### src/rtl/qpu_imem_arb_pkg.sv
// Shared constants for the QPU instruction-memory arbiter: requester IDs and
// default sizing used by qpu_imem_arbiter and its ID FIFO.
package qpu_imem_arb_pkg;

    localparam logic ARB_ID_IFU  = 1'b0;
    localparam logic ARB_ID_HOST = 1'b1;

    localparam int unsigned DEF_OUTS_DEPTH = 2;
    localparam int unsigned DEF_STARVE_LIM = 8;

endpackage

### src/rtl/qpu_imem_arb_idfifo.sv
// In-order FIFO of 1-bit requester IDs, one entry per outstanding memory
// command; head names the requester owning the next memory response.
module qpu_imem_arb_idfifo
    import qpu_imem_arb_pkg::*;
#(
    parameter int unsigned DEPTH = DEF_OUTS_DEPTH,
    localparam int unsigned PW   = (DEPTH > 1) ? $clog2(DEPTH) : 1,
    localparam int unsigned CW   = $clog2(DEPTH + 1)
) (
    input  logic          clk,
    input  logic          rst,
    input  logic          push,
    input  logic          push_id,
    input  logic          pop,
    output logic          full,
    output logic          empty,
    output logic [CW-1:0] count,
    output logic          head
);

    logic [DEPTH-1:0] ids;
    logic [PW-1:0]    wr_ptr;
    logic [PW-1:0]    rd_ptr;
    logic [CW-1:0]    cnt;
    logic             do_push;
    logic             do_pop;

    function automatic logic [PW-1:0] next_ptr(input logic [PW-1:0] p);
        return (p == PW'(DEPTH - 1)) ? '0 : p + PW'(1);
    endfunction

    assign full    = (cnt == CW'(DEPTH));
    assign empty   = (cnt == '0);
    assign count   = cnt;
    assign head    = ids[rd_ptr];
    assign do_push = push & ~full;
    assign do_pop  = pop & ~empty;

    always_ff @(posedge clk) begin
        if (do_push) ids[wr_ptr] <= push_id;
    end

    always_ff @(posedge clk or posedge rst) begin
        if (rst) begin
            wr_ptr <= '0;
            rd_ptr <= '0;
            cnt    <= '0;
        end else begin
            if (do_push) wr_ptr <= next_ptr(wr_ptr);
            if (do_pop)  rd_ptr <= next_ptr(rd_ptr);
            case ({do_push, do_pop})
                2'b10:   cnt <= cnt + CW'(1);
                2'b01:   cnt <= cnt - CW'(1);
                default: cnt <= cnt;
            endcase
        end
    end

endmodule

### src/rtl/qpu_imem_arbiter.sv
// Shares the ITCM command/response port between the IFU fetch channel and the
// host loader. Define QPU_IMEM_ARB_RR_EN for round-robin instead of host
// priority with IFU starvation override.
module qpu_imem_arbiter
    import qpu_imem_arb_pkg::*;
#(
    parameter int unsigned AW         = 32,
    parameter int unsigned DW         = 32,
    parameter int unsigned OUTS_DEPTH = DEF_OUTS_DEPTH,
    parameter int unsigned STARVE_LIM = DEF_STARVE_LIM,
    localparam int unsigned CW        = $clog2(OUTS_DEPTH + 1)
) (
    input  logic          clk,
    input  logic          rst,
    input  logic          ifu_req_valid,
    output logic          ifu_req_ready,
    input  logic [AW-1:0] ifu_req_pc,
    output logic          ifu_rsp_valid,
    input  logic          ifu_rsp_ready,
    output logic [DW-1:0] ifu_rsp_instr,
    input  logic          host_req_valid,
    output logic          host_req_ready,
    input  logic [AW-1:0] host_req_addr,
    input  logic          host_req_write,
    input  logic [DW-1:0] host_req_wdata,
    output logic          host_rsp_valid,
    input  logic          host_rsp_ready,
    output logic [DW-1:0] host_rsp_rdata,
    output logic          mem_cmd_valid,
    input  logic          mem_cmd_ready,
    output logic [AW-1:0] mem_cmd_addr,
    output logic          mem_cmd_write,
    output logic [DW-1:0] mem_cmd_wdata,
    input  logic          mem_rsp_valid,
    output logic          mem_rsp_ready,
    input  logic [DW-1:0] mem_rsp_rdata,
    output logic [CW-1:0] outs_cnt,
    output logic          arb_err
);

    logic fifo_full;
    logic fifo_empty;
    logic head_id;
    logic grant_host;
    logic cmd_ok;
    logic cmd_hs;
    logic rsp_pop;

    // Full is judged on the registered count only, so a same-cycle pop never
    // opens the command path and mem_rsp has no route to mem_cmd.
    assign cmd_ok = ~rst & ~fifo_full;
    assign cmd_hs = mem_cmd_valid & mem_cmd_ready;

`ifdef QPU_IMEM_ARB_RR_EN
    logic rr_ptr;

    assign grant_host = host_req_valid & (~ifu_req_valid | (rr_ptr == ARB_ID_HOST));

    always_ff @(posedge clk or posedge rst) begin
        if (rst)         rr_ptr <= ARB_ID_IFU;
        else if (cmd_hs) rr_ptr <= ~grant_host;
    end
`else
    localparam int unsigned SW = $clog2(STARVE_LIM + 1);

    logic [SW-1:0] starve_cnt;
    logic          starve_hit;
    logic          ifu_hs;

    assign starve_hit = (starve_cnt == SW'(STARVE_LIM));
    assign grant_host = host_req_valid & ~(ifu_req_valid & starve_hit);
    assign ifu_hs     = cmd_hs & ~grant_host;

    always_ff @(posedge clk or posedge rst) begin
        if (rst)                          starve_cnt <= '0;
        else if (ifu_hs | ~ifu_req_valid) starve_cnt <= '0;
        else if (!starve_hit)             starve_cnt <= starve_cnt + SW'(1);
    end
`endif

    always_comb begin
        mem_cmd_valid  = (ifu_req_valid | host_req_valid) & cmd_ok;
        mem_cmd_addr   = grant_host ? host_req_addr : ifu_req_pc;
        mem_cmd_write  = grant_host & host_req_write;
        mem_cmd_wdata  = grant_host ? host_req_wdata : '0;
        host_req_ready = grant_host & mem_cmd_ready & cmd_ok;
        ifu_req_ready  = ~grant_host & mem_cmd_ready & cmd_ok;
    end

    // An empty FIFO still accepts the response so a stray beat cannot wedge memory.
    always_comb begin
        ifu_rsp_valid  = ~rst & ~fifo_empty & (head_id == ARB_ID_IFU) & mem_rsp_valid;
        host_rsp_valid = ~rst & ~fifo_empty & (head_id == ARB_ID_HOST) & mem_rsp_valid;
        mem_rsp_ready  = ~rst & (fifo_empty | ((head_id == ARB_ID_HOST) ? host_rsp_ready
                                                                        : ifu_rsp_ready));
        ifu_rsp_instr  = mem_rsp_rdata;
        host_rsp_rdata = mem_rsp_rdata;
        rsp_pop        = mem_rsp_valid & mem_rsp_ready & ~fifo_empty;
    end

    always_ff @(posedge clk or posedge rst) begin
        if (rst)                             arb_err <= 1'b0;
        else if (mem_rsp_valid & fifo_empty) arb_err <= 1'b1;
    end

    qpu_imem_arb_idfifo #(
        .DEPTH (OUTS_DEPTH)
    ) u_idfifo (
        .clk     (clk),
        .rst     (rst),
        .push    (cmd_hs),
        .push_id (grant_host),
        .pop     (rsp_pop),
        .full    (fifo_full),
        .empty   (fifo_empty),
        .count   (outs_cnt),
        .head    (head_id)
    );

endmodule

### config.mk
export PLATFORM = ihp-sg13g2
export DESIGN_NAME = qpu_imem_arbiter
export DESIGN_NICKNAME = d
export VERILOG_FILES = /design/src/rtl/qpu_imem_arb_pkg.sv /design/src/rtl/qpu_imem_arb_idfifo.sv /design/src/rtl/qpu_imem_arbiter.sv
export SDC_FILE = /design/constraint.sdc
export NUM_CORES = 1
export LEC_CHECK = 0
export CAP_MARGIN = 20
export CORE_MARGIN = 25
export CORE_UTILIZATION = 45
export CTS_BUF_LIST = sg13g2_buf_4
export CTS_CLUSTER_DIAMETER = 60
export DETAILED_ROUTE_END_ITERATION = 8
export DONT_BUFFER_PORTS = 1
export PLACE_DENSITY = 0.59
export SLEW_MARGIN = 20
export SYNTH_ARGS = -nofsm -noshare
export SYNTH_HDL_FRONTEND = slang
export SYNTH_HIERARCHICAL = 1
export SYNTH_SLANG_ARGS = --single-unit
### constraint.sdc
create_clock -name clk -period 1.3 [get_ports clk]
set_input_delay 0.325 -clock clk [delete_from_list [all_inputs] [get_ports clk]]
set_output_delay 0.325 -clock clk [all_outputs]
set_load 0.1 [all_outputs]
==> impl_metrics.tcl, run 1 <==
set metrics [dict create \
    netlist_instances 206 \
    yosysWarnings 4 \
    root_buffer "buf_4" \
    pre_cts_slack_ns -0.3141 \
    yosysMostFrequentCell "buf_1" \
    clk_path_buf_depth 2 \
    synth_compound_area_share_pct 3.723 \
    syn_area_um2 2778 \
    row_count 20 \
    synth_area_leaders "mux2_1, dfrbpq_1, buf_1" \
    yosysTopAreaCell "mux2_1" \
    dp.cells 226 \
    dp_hpwl_um 13360 \
    synth_area_per_cell_um2 13.48 \
    synth_comb_area_leader "buffers and inverters" \
    cts_sinks 11 \
    synthTopCellsByCount "buf_1, and2_1, mux2_1, dfrbpq_1, nor2_1" \
    synth-simple-area-share_pct 20.64 \
    flow.stopped_at "clock tree synthesis (4_1_cts)" \
    ys.flop_type "dfrbpq_1" \
    tool.error "[ERROR DPL-0033] detailed placement checks failed during check placement." \
    synth_mux_area_share_pct 23.51 \
    status "did not finish" \
    cts_setup_buffers 16 \
    ys_ff_latch 11 \
    die_w_um 128.6 \
    gp_congestion 0.7711 \
    synth_top_area_share_pct 23.51 \
    cts_buffers 3 \
    placed_cell_area_um2 5545 \
    die_h_um 128.6 \
    port_buffers 0 \
    yosys.cell_types.count 23 \
    cts_hold_buf 0 \
    ctsResizeCount 18 \
    synth-seq-area-share_pct 19.40 \
    cts_max_level 1 \
    synth_xor_area_share_pct 2.090 \
    start_util_pct 47.25 \
    ios 275 \
]
==> metrics by stage <==
| step | hold slack [ns] | util [%] |
|---|---|---|
| after detailed placement | 0.3032 | 94.32 |
| after global placement | 0.2805 | 94.32 |
| after floorplan | 0.2681 | - |
==> cells by family after synthesis <==
logic type                count (synthesis)
buffers and inverters                    79
and+or+nand+nor                          64
muxes                                    36
AOI/OAI and AO/OA                        11
DFF                                      11
xor gates and xnor gates                  4
other                                     1
==> inputs of run 2 (changes only) <==
CORE_UTILIZATION = 30   (was 45)
CTS_BUF_LIST = default   (was sg13g2_buf_4)
CTS_CLUSTER_DIAMETER = default   (was 60)
PLACE_DENSITY = default   (was 0.59)
PLACE_DENSITY_LB_ADDON = 0.15   (was default)
==> run 2 against run 1 <==
  * The flow now finishes, with violations (setup timing)
  * Area after synthesis is the same
  * Synthesized cell count did not move
==> impl_metrics.tcl, run 2 <==
set metrics [dict create \
    drt-initial-drc-count 119 \
    wl_metal2_um 6840 \
    regMostFlops "starve_cnt" \
    min_path_type "in -> reg" \
    worstMarginPinSlew_ns 0.5163 \
    multi_input_comb_area_um2 1551 \
    layout_common_cells "buf_16, and2_2, mux2_2" \
    slew_headroom_pct 79.41 \
    synth_area_per_cell_um2 13.48 \
    drv_slew 0 \
    yosysMostFrequentCell "buf_1" \
    crit_slowest_cell "dfrbpq_1" \
    dp_hpwl_um 11060 \
    register_area_um2 544.3 \
    netlist_instances 206 \
    synth_area_leaders "mux2_1, dfrbpq_1, buf_1" \
    die_w_um 146.2 \
    tritoncts "built" \
    crit_fanout 8 \
    core_um2 9027 \
    ios 275 \
    cp_common_cell "buf_16" \
    grt_pass1_wl_um 16050 \
    taps 0 \
    cts_hold_buf 0 \
    gr-total-overflow 0 \
    ys.flop_type "dfrbpq_1" \
    firstDrtPassIters 4 \
    row_count 25 \
    cts_max_level 1 \
    placed_cell_area_um2 5558 \
    max_cap_viol_count 0 \
    largest_reg_flops 4 \
    wirelength_um 12220 \
    timing.final.crit_period_ns 1.561 \
    cpLargestDelayFamily "simple AND/OR/NAND/NOR gates" \
    port_buffers 0 \
    critPathBufInv 4 \
    yosys.cell_types.count 23 \
    yosysWarnings 4 \
    arrival_ns 1.24 \
    setup_violations 67 \
    fin_ws_ns -0.2610 \
    timing.fmax_mhz 640.6 \
    whs_ns 0.2632 \
    clk_path_buf_depth 2 \
    clk_pin_slew_worst_paths_ns 0.04 \
    synth-seq-area-share_pct 19.40 \
    total_leakage_power_nw 313.2 \
    final_common_cell "buf_16" \
    ys_ff_latch 11 \
    start_util_pct 30.77 \
    via_per_inst 5.854 \
    clk_latency_ns 0.17 \
    nets 384 \
    power_density_nw_per_um2 439.1 \
    highest_layer "Metal4" \
    dieArea_um2 21380 \
    yosysTopAreaCell "mux2_1" \
    ant_nets 0 \
    drc 0 \
    min_period_over_period_pct 120.1 \
    cp_slowest_stage_delay_ns 0.19 \
    drv_fanout 0 \
    violations "setup timing" \
    wl_metal4_um 288 \
    layout-drive-gt1-share_pct 71.54 \
    synth_top_area_share_pct 23.51 \
    fin_skew_ns 0.0009419 \
    track_usage_pct 7.349 \
    worstPathRequired_ns 0.98 \
    fillers 381 \
    antennaDiodeCount 0 \
    status "complete, but fails checks" \
    num_vias 1440 \
    post_drt_wl_per_cell_um 49.66 \
    grt_pass1_vias 1540 \
    die_h_um 146.2 \
    area_growth_pct 112.1 \
    start_kind "flop" \
    finalInstanceArea_um2 5891 \
    crit_path_end_kind "output pin" \
    root_buffer "buf_4" \
    grt_antenna_before_repair 0 \
    gp_congestion 0.6212 \
    peakVddDrop_v 0.003743 \
    synthTopCellsByCount "buf_1, and2_1, mux2_1, dfrbpq_1, nor2_1" \
    dr_wl_metal3_um 5089 \
    cts_buffers 3 \
    crit_type "reg -> out" \
    rsz0062_at_grt "yes" \
    finalHoldViolCount 0 \
    grt_start_max_net_pins 9 \
    crit_chain "nor2_2 -> nand4_1 -> and2_2 -> buf_8 -> buf_16 -> buf_16 -> mux2_2 -> buf_16" \
    syn_area_um2 2778 \
    cts_sinks 11 \
]
run 2: cell counts after synthesis:
No cell type changed its count.
run 2: report_power, final:
group / switching (mW) / internal, mW
Sequential: 0.0362 / 0.592
Combinational: 0.969 / 0.832
Clock: 0.0716 / 0.0871
run 2: area by class of cell:
class                      count  share of cell area [%]
multi-input combinational    115                   26.33
clock inverter                 1                 0.09239
inverter                       7                  0.6775
sequential                    11                   9.239
timing repair buffer         107                   62.67
clock buffer                   3                  0.7391
tie                            2                  0.2464
run 2: worst paths after layout:
path	slack [ns]	startpoint	to	cells past startpoint
max in group asynchronous	0.90	rst	starve_cnt[3]	1
min in group asynchronous	0.36	rst	u_idfifo/count[1]	1
max reg2reg	0.16	u_idfifo/count[0]	u_idfifo/count[1]	8
min	0.26	ifu_req_valid	starve_cnt[3]	2
max	-0.26	starve_cnt[2]	mem_cmd_addr[2]	8
min reg2reg	0.31	u_idfifo/wr_ptr	u_idfifo/wr_ptr	2
run 2: cells by family after synthesis:
| logic type | Yosys count | synth area share (%) |
|---|---|---|
| multiplexers | 36 | 23.51 |
| other | 1 | 0.2613 |
| XOR/XNOR | 4 | 2.090 |
| flip-flops | 11 | 19.40 |
| AO/OA/AOI/OAI | 11 | 3.723 |
| AND/OR/NAND/NOR | 64 | 20.64 |
| buffers and inverters | 79 | 30.37 |
run 2: per-stage QoR:
step	std cells	setup TNS [ns]	utilization (%)	setup slack, ns	power, mW
6_report	246	-14.37	65.27	-0.2610	2.587
5_1_grt	246	-18.46	65.27	-0.3268	2.679
4_1_cts	238	-15.04	63.46	-0.2719	2.551
3_5_place_dp	228	-7.950	61.57	-0.1900	2.357
3_3_place_gp	228	-3.709	61.57	-0.1114	2.328
2_1_floorplan	207	-2.514	-	-0.07795	2.011
run 2: routing by layer:
metal,GRT usage [%],vias to the layer above
Metal1,-,684
Metal2,19.10,706
Metal3,10.73,50
Metal4,0.6195,0
Metal5,0,-
run 2: what timing repair did:
action	CTS	global route
endpoints found under the setup margin	68	69
pin swaps	9	9
gates resized for setup	11	11
setup buffers	7	8
Power figures use the tool's default switching activity.
==> inputs of run 3 (changes only) <==
SYNTH_HIERARCHICAL = default   (was 1)
==> run 3 against run 2 <==
  * The flow still finishes with violations (setup timing)
  * Worst setup slack got worse by 0.022 ns
  * Sequential power is 4.3% higher
  * Critical path depth up 1
  * Via count increased by 1.1%
  * Die area shrank 2.5%
  * Area after synthesis is 3.8% lower
  * Synthesized cell count is 2.4% lower
  * Non-clock buffer count is 7 higher
  * Register-to-register slack better by 0.07 ns
  * Critical path type unchanged
==> impl_metrics.tcl, run 3 <==
set metrics [dict create \
    start_kind "flop" \
    grt_pass1_vias 1641 \
    ios 275 \
    firstDrtPassIters 4 \
    die_h_um 144.4 \
    rsz0062_at_grt "yes" \
    clk_pin_slew_worst_paths_ns 0.04 \
    synth_top_area_share_pct 24.44 \
    timing.fmax_mhz 631.5 \
    grt_start_max_net_pins 9 \
    drc 0 \
    cts_sinks 11 \
    num_vias 1456 \
    wirelength_um 12020 \
    fin_ws_ns -0.2835 \
    peakVddDrop_v 0.006089 \
    violations "setup timing" \
    dr_wl_metal3_um 5012 \
    wl_metal4_um 307 \
    multi_input_comb_area_um2 1548 \
    fillers 311 \
    layout_common_cells "buf_16, and2_2, mux2_2" \
    min_period_over_period_pct 121.8 \
    synthTopCellsByCount "buf_1, mux2_1, and2_1, dfrbpq_1, inv_1" \
    final_common_cell "buf_16" \
    dp.cells 232 \
    cts_buffers 3 \
    port_buffers 0 \
    synth_comb_area_leader "buffers and inverters" \
    syn_area_um2 2673 \
    root_buffer "buf_4" \
    finalInstanceArea_um2 5989 \
    taps 0 \
    worstPathRequired_ns 0.98 \
    regMostFlops "starve_cnt" \
    core_um2 8491 \
    yosysTopAreaCell "mux2_1" \
    grt_antenna_before_repair 0 \
    rr_worst_depth 5 \
    nets 386 \
    timing.final.crit_period_ns 1.584 \
    dieArea_um2 20850 \
    area_growth_pct 124.1 \
    power_density_nw_per_um2 446.0 \
    die_w_um 144.4 \
    crit_path_end_kind "output pin" \
    gp_congestion 0.6028 \
    layout-drive-gt1-share_pct 71.37 \
    wl_metal2_um 6677 \
    clk_latency_ns 0.17 \
    ys_ff_latch 11 \
    total_leakage_power_nw 280.7 \
    synth_xor_area_share_pct 3.802 \
    synth_area_leaders "mux2_1, dfrbpq_1, buf_1" \
    fin_skew_ns 0.002281 \
    register_area_um2 546.1 \
    antennaDiodeCount 0 \
    ys.flop_type "dfrbpq_1" \
    clk_path_buf_depth 2 \
    crit_type "reg -> out" \
    placed_cell_area_um2 5574 \
    yosysMostFrequentCell "buf_1" \
    dp_hpwl_um 10730 \
    drv_slew 0 \
    start_util_pct 31.47 \
    worstMarginPinSlew_ns 0.4467 \
    via_per_inst 5.871 \
    tritoncts "built" \
    stdcell_count 248 \
    arrival_ns 1.26 \
    netlist_instances 201 \
    gr-total-overflow 0 \
    yosysWarnings 1 \
    cts_max_level 1 \
    slew_headroom_pct 82.18 \
    status "complete, but fails checks" \
    row_count 24 \
    synth_mux_area_share_pct 24.44 \
    finalHoldViolCount 0 \
    crit_fanout 8 \
    ant_nets 0 \
    min_path_type "in -> reg" \
    synth-simple-area-share_pct 21.86 \
    largest_reg_flops 4 \
    grt_pass1_wl_um 16260 \
    yosys.cell_types.count 28 \
    pre_cts_slack_ns -0.3450 \
    drt-initial-drc-count 102 \
    synth_area_per_cell_um2 13.30 \
    synth_compound_area_share_pct 1.899 \
    setup_violations 66 \
    whs_path_depth 2 \
    drv_fanout 0 \
    post_drt_wl_per_cell_um 48.46 \
    max_cap_viol_count 0 \
    synth-seq-area-share_pct 20.16 \
    track_usage_pct 7.483 \
]
-- run 3: changes by cell type in the layout (fill, tap and decap cells not counted), sizes merged, moves of 2 or more --
cell and delta:
nor3 +3, and2 -2, a21oi -3, nor2 -3, xnor2 +2, o21ai -4, nand3 -2, buf +7
-- run 3: timing repair --
item,in CTS,in global routing
hold buffers,0,0
setup buffers,8,7
gates resized for setup,20,15
pin swaps,16,11
setup endpoints to repair,67,69
-- run 3: cell families after synthesis --
logic type	Yosys count
buf+inv	78
simple gates	63
mux	36
flops	11
xor+xnor	7
compound gates	5
other cells	1
-- run 3: routing by layer --
metal   track usage (%)  share of wire (%)
Metal3            11.24                 42
Metal2            18.93                 56
Metal5                0               0.17
Metal4           0.7304                2.6
-- run 3: final cells by class --
cell class	count	area share, %
repair buffers	114	63.44
multi-input cells	111	25.84
flip-flops and latches	11	9.118
clock buffers	3	0.7271
inverters	6	0.5453
tie cells	2	0.2424
clock inverters	1	0.09088
-- run 3: worst max-delay path: stages (launching register included) --
cell and delay [ns]:
dfrbpq_1 0.19, nor2_2 0.07, nand4_1 0.12, and2_2 0.13, buf_8 0.08, buf_8 0.07, buf_16 0.08, buf_16 0.07
mux2_2 0.16, buf_16 0.10
-- run 3: worst paths after layout --
path	startpoint	slack [ns]	to
worst min-delay path	ifu_req_valid	0.28	starve_cnt[1]
min in group asynchronous	rst	0.29	arb_err
worst min register to register	u_idfifo.wr_ptr	0.29	u_idfifo.wr_ptr
worst max-delay path	starve_cnt[1]	-0.28	mem_cmd_addr[11]
max in group asynchronous	rst	0.71	starve_cnt[3]
worst max register to register	u_idfifo.count[0]	0.23	u_idfifo.count[1]
-- run 3: power by group --
part / internal (mW) / total [mW] / switching (mW)
registers: 0.602 / 0.655 / 0.0525
clock network: 0.0872 / 0.163 / 0.0756
logic: 0.866 / 1.85 / 0.988
-- run 3: through the flow --
| stage | power, mW | TNS [ns] | hold slack (ns) | util [%] |
|---|---|---|---|---|
| floorplan | 2.065 | -2.292 | 0.2660 | - |
| global placement | 2.405 | -4.622 | 0.2786 | 65.56 |
| detailed placement | 2.429 | -9.830 | 0.2808 | 65.64 |
| CTS | 2.640 | -15.09 | 0.2720 | 68.80 |
| global route | 2.759 | -20.75 | 0.2751 | 70.53 |
| finish | 2.671 | -14.32 | 0.2811 | 70.53 |
==> inputs of run 4 (changes only) <==
PLACE_DENSITY = 0.54   (was default)
PLACE_DENSITY_LB_ADDON = default   (was 0.15)
==> run 4 against run 3 <==
  * The flow still finishes with violations (setup timing)
  * Design area increased by 0.94%
  * Core utilization up 0.66 points
  * Maximum frequency up 1.8%
  * Routed wire length up 6.2%
  * Largest power group unchanged
==> impl_metrics.tcl, run 4 (same netlist as run 3, synthesis figures left out) <==
set metrics [dict create \
    worstPathRequired_ns 0.98 \
    ant_nets 0 \
    status "complete, but fails checks" \
    finalInstanceArea_um2 6046 \
    drc 0 \
    final_common_cell "buf_16" \
    taps 0 \
    num_vias 1481 \
    final_util_pct 71.20 \
    clk_latency_ns 0.17 \
    track_usage_pct 7.675 \
    firstDrtPassIters 4 \
    whs_ns 0.2641 \
    layout-drive-gt1-share_pct 68.92 \
    min_period_over_period_pct 119.7 \
    die_w_um 144.4 \
    port_buffers 0 \
    tritoncts "built" \
    die_h_um 144.4 \
    max_cap_viol_count 0 \
    total_leakage_power_nw 278.0 \
    setup_tns_ns -13.77 \
    crit_type "reg -> out" \
    gr-total-overflow 0 \
    cts_sinks 11 \
    peakVddDrop_v 0.005680 \
    dp.cells 223 \
    cpLargestDelayFamily "buffers and inverters" \
    grt_start_max_net_pins 9 \
    fin_ws_ns -0.2555 \
    arrival_ns 1.23 \
    setup_violations 67 \
    regMostFlops "starve_cnt" \
    wirelength_um 12770 \
    stdcell_count 251 \
    cts_max_level 1 \
    crit_fanout 7 \
    violations "setup timing" \
    rsz0062_at_grt "yes" \
    grt_pass1_wl_um 16380 \
    crit_path_end_kind "output pin" \
    crit_slowest_cell "dfrbpq_2" \
    drv_slew 0 \
    start_util_pct 31.47 \
    slew_headroom_pct 82.66 \
    drv_fanout 0 \
    ios 275 \
    crit_chain "nor2_2 -> nand4_1 -> buf_1 -> and2_2 -> buf_8 -> buf_1 -> buf_1 -> and2_2 -> buf_16" \
    cp_slowest_stage_delay_ns 0.19 \
    row_count 24 \
    gp_congestion 0.6123 \
    largest_reg_flops 4 \
    layout_common_cells "buf_16, and2_2, mux2_2" \
    root_buffer "buf_4" \
    clk_path_buf_depth 2 \
    core_um2 8491 \
    finalHoldViolCount 0 \
    cp_common_cell "buf_1" \
    dieArea_um2 20850 \
    worstMarginPinSlew_ns 0.4348 \
    placed_cell_area_um2 5503 \
    start_kind "flop" \
    nets 389 \
    min_path_type "in -> reg" \
    cts_buffers 3 \
    post_drt_wl_per_cell_um 50.86 \
    via_per_inst 5.900 \
    drt-initial-drc-count 91 \
    antennaDiodeCount 0 \
    timing.fmax_mhz 642.9 \
    grt_pass1_vias 1496 \
    area_growth_pct 126.2 \
    critPathBufInv 5 \
    power_density_nw_per_um2 453.2 \
    fin_skew_ns 0.003795 \
    timing.final.crit_period_ns 1.556 \
    dp_hpwl_um 10880 \
    grt_antenna_before_repair 0 \
    clk_pin_slew_worst_paths_ns 0.04 \
]
-- run 4: cell count changes in the layout (fill, tap and decap cells not counted), sizes merged --
cell,delta
buf,+3
-- run 4: final timing paths --
check                                      from                 to  slack [ns]  depth (start not counted)
max in group asynchronous                   rst      starve_cnt[2]        0.71                          2
worst max-delay path              starve_cnt[1]  mem_cmd_wdata[20]       -0.26                          9
worst min-delay path              ifu_req_valid      starve_cnt[1]        0.26                          2
worst max register to register  u_idfifo.rd_ptr    u_idfifo.rd_ptr        0.03                          9
worst min register to register  u_idfifo.wr_ptr    u_idfifo.wr_ptr        0.30                          1
min in group asynchronous                   rst  u_idfifo.count[0]        0.39                          1
-- run 4: worst register-to-register path: cells and delay by family (launching register included) --
family | cells | stage delay [ns]
xor gates and xnor gates | 1 | 0.13
DFF | 1 | 0.19
and+or+nand+nor | 1 | 0.10
buffers and inverters | 5 | 0.37
muxes | 2 | 0.34
-- run 4: final cells by class --
class                   instances  area [µm²]
tie cells                       2       14.52
flip-flops and latches         11       547.9
clock inverters                 1       5.443
fillers                       310        2446
clock buffers                   3       43.55
repair buffers                117        3854
inverters                       6       32.66
multi-input cells             111        1548
-- run 4: repair_timing --
action | in CTS | in global routing
gates cloned | 0 | 0
hold buffers | 0 | 0
hold endpoints to repair | 0 | 0
setup endpoints to repair | 67 | 69
setup buffers | 12 | 13
pin swaps | 15 | 9
resized for setup | 13 | 16
-- run 4: stage by stage --
step / setup WS (ns) / total power, mW
5_1_grt: -0.3500 / 2.829
3_3_place_gp: -0.09076 / 2.402
4_1_cts: -0.1873 / 2.636
2_1_floorplan: -0.2092 / 2.065
6_report: -0.2555 / 2.740
3_5_place_dp: -0.1252 / 2.430
-- run 4: routing by layer --
metal   track usage (%)  vias to the layer above  routed length, µm
Metal4           0.7304                        0                333
Metal1                -                      696                  -
Metal5                0                        -                  0
Metal3            10.88                       62               5018
Metal2            20.28                      723               7415
-- run 4: report_power, final --
group / internal, mW / switching [mW]
Sequential: 0.603 / 0.0542
Combinational: 0.898 / 1.02
Clock: 0.0871 / 0.0739
Total: 1.59 / 1.15
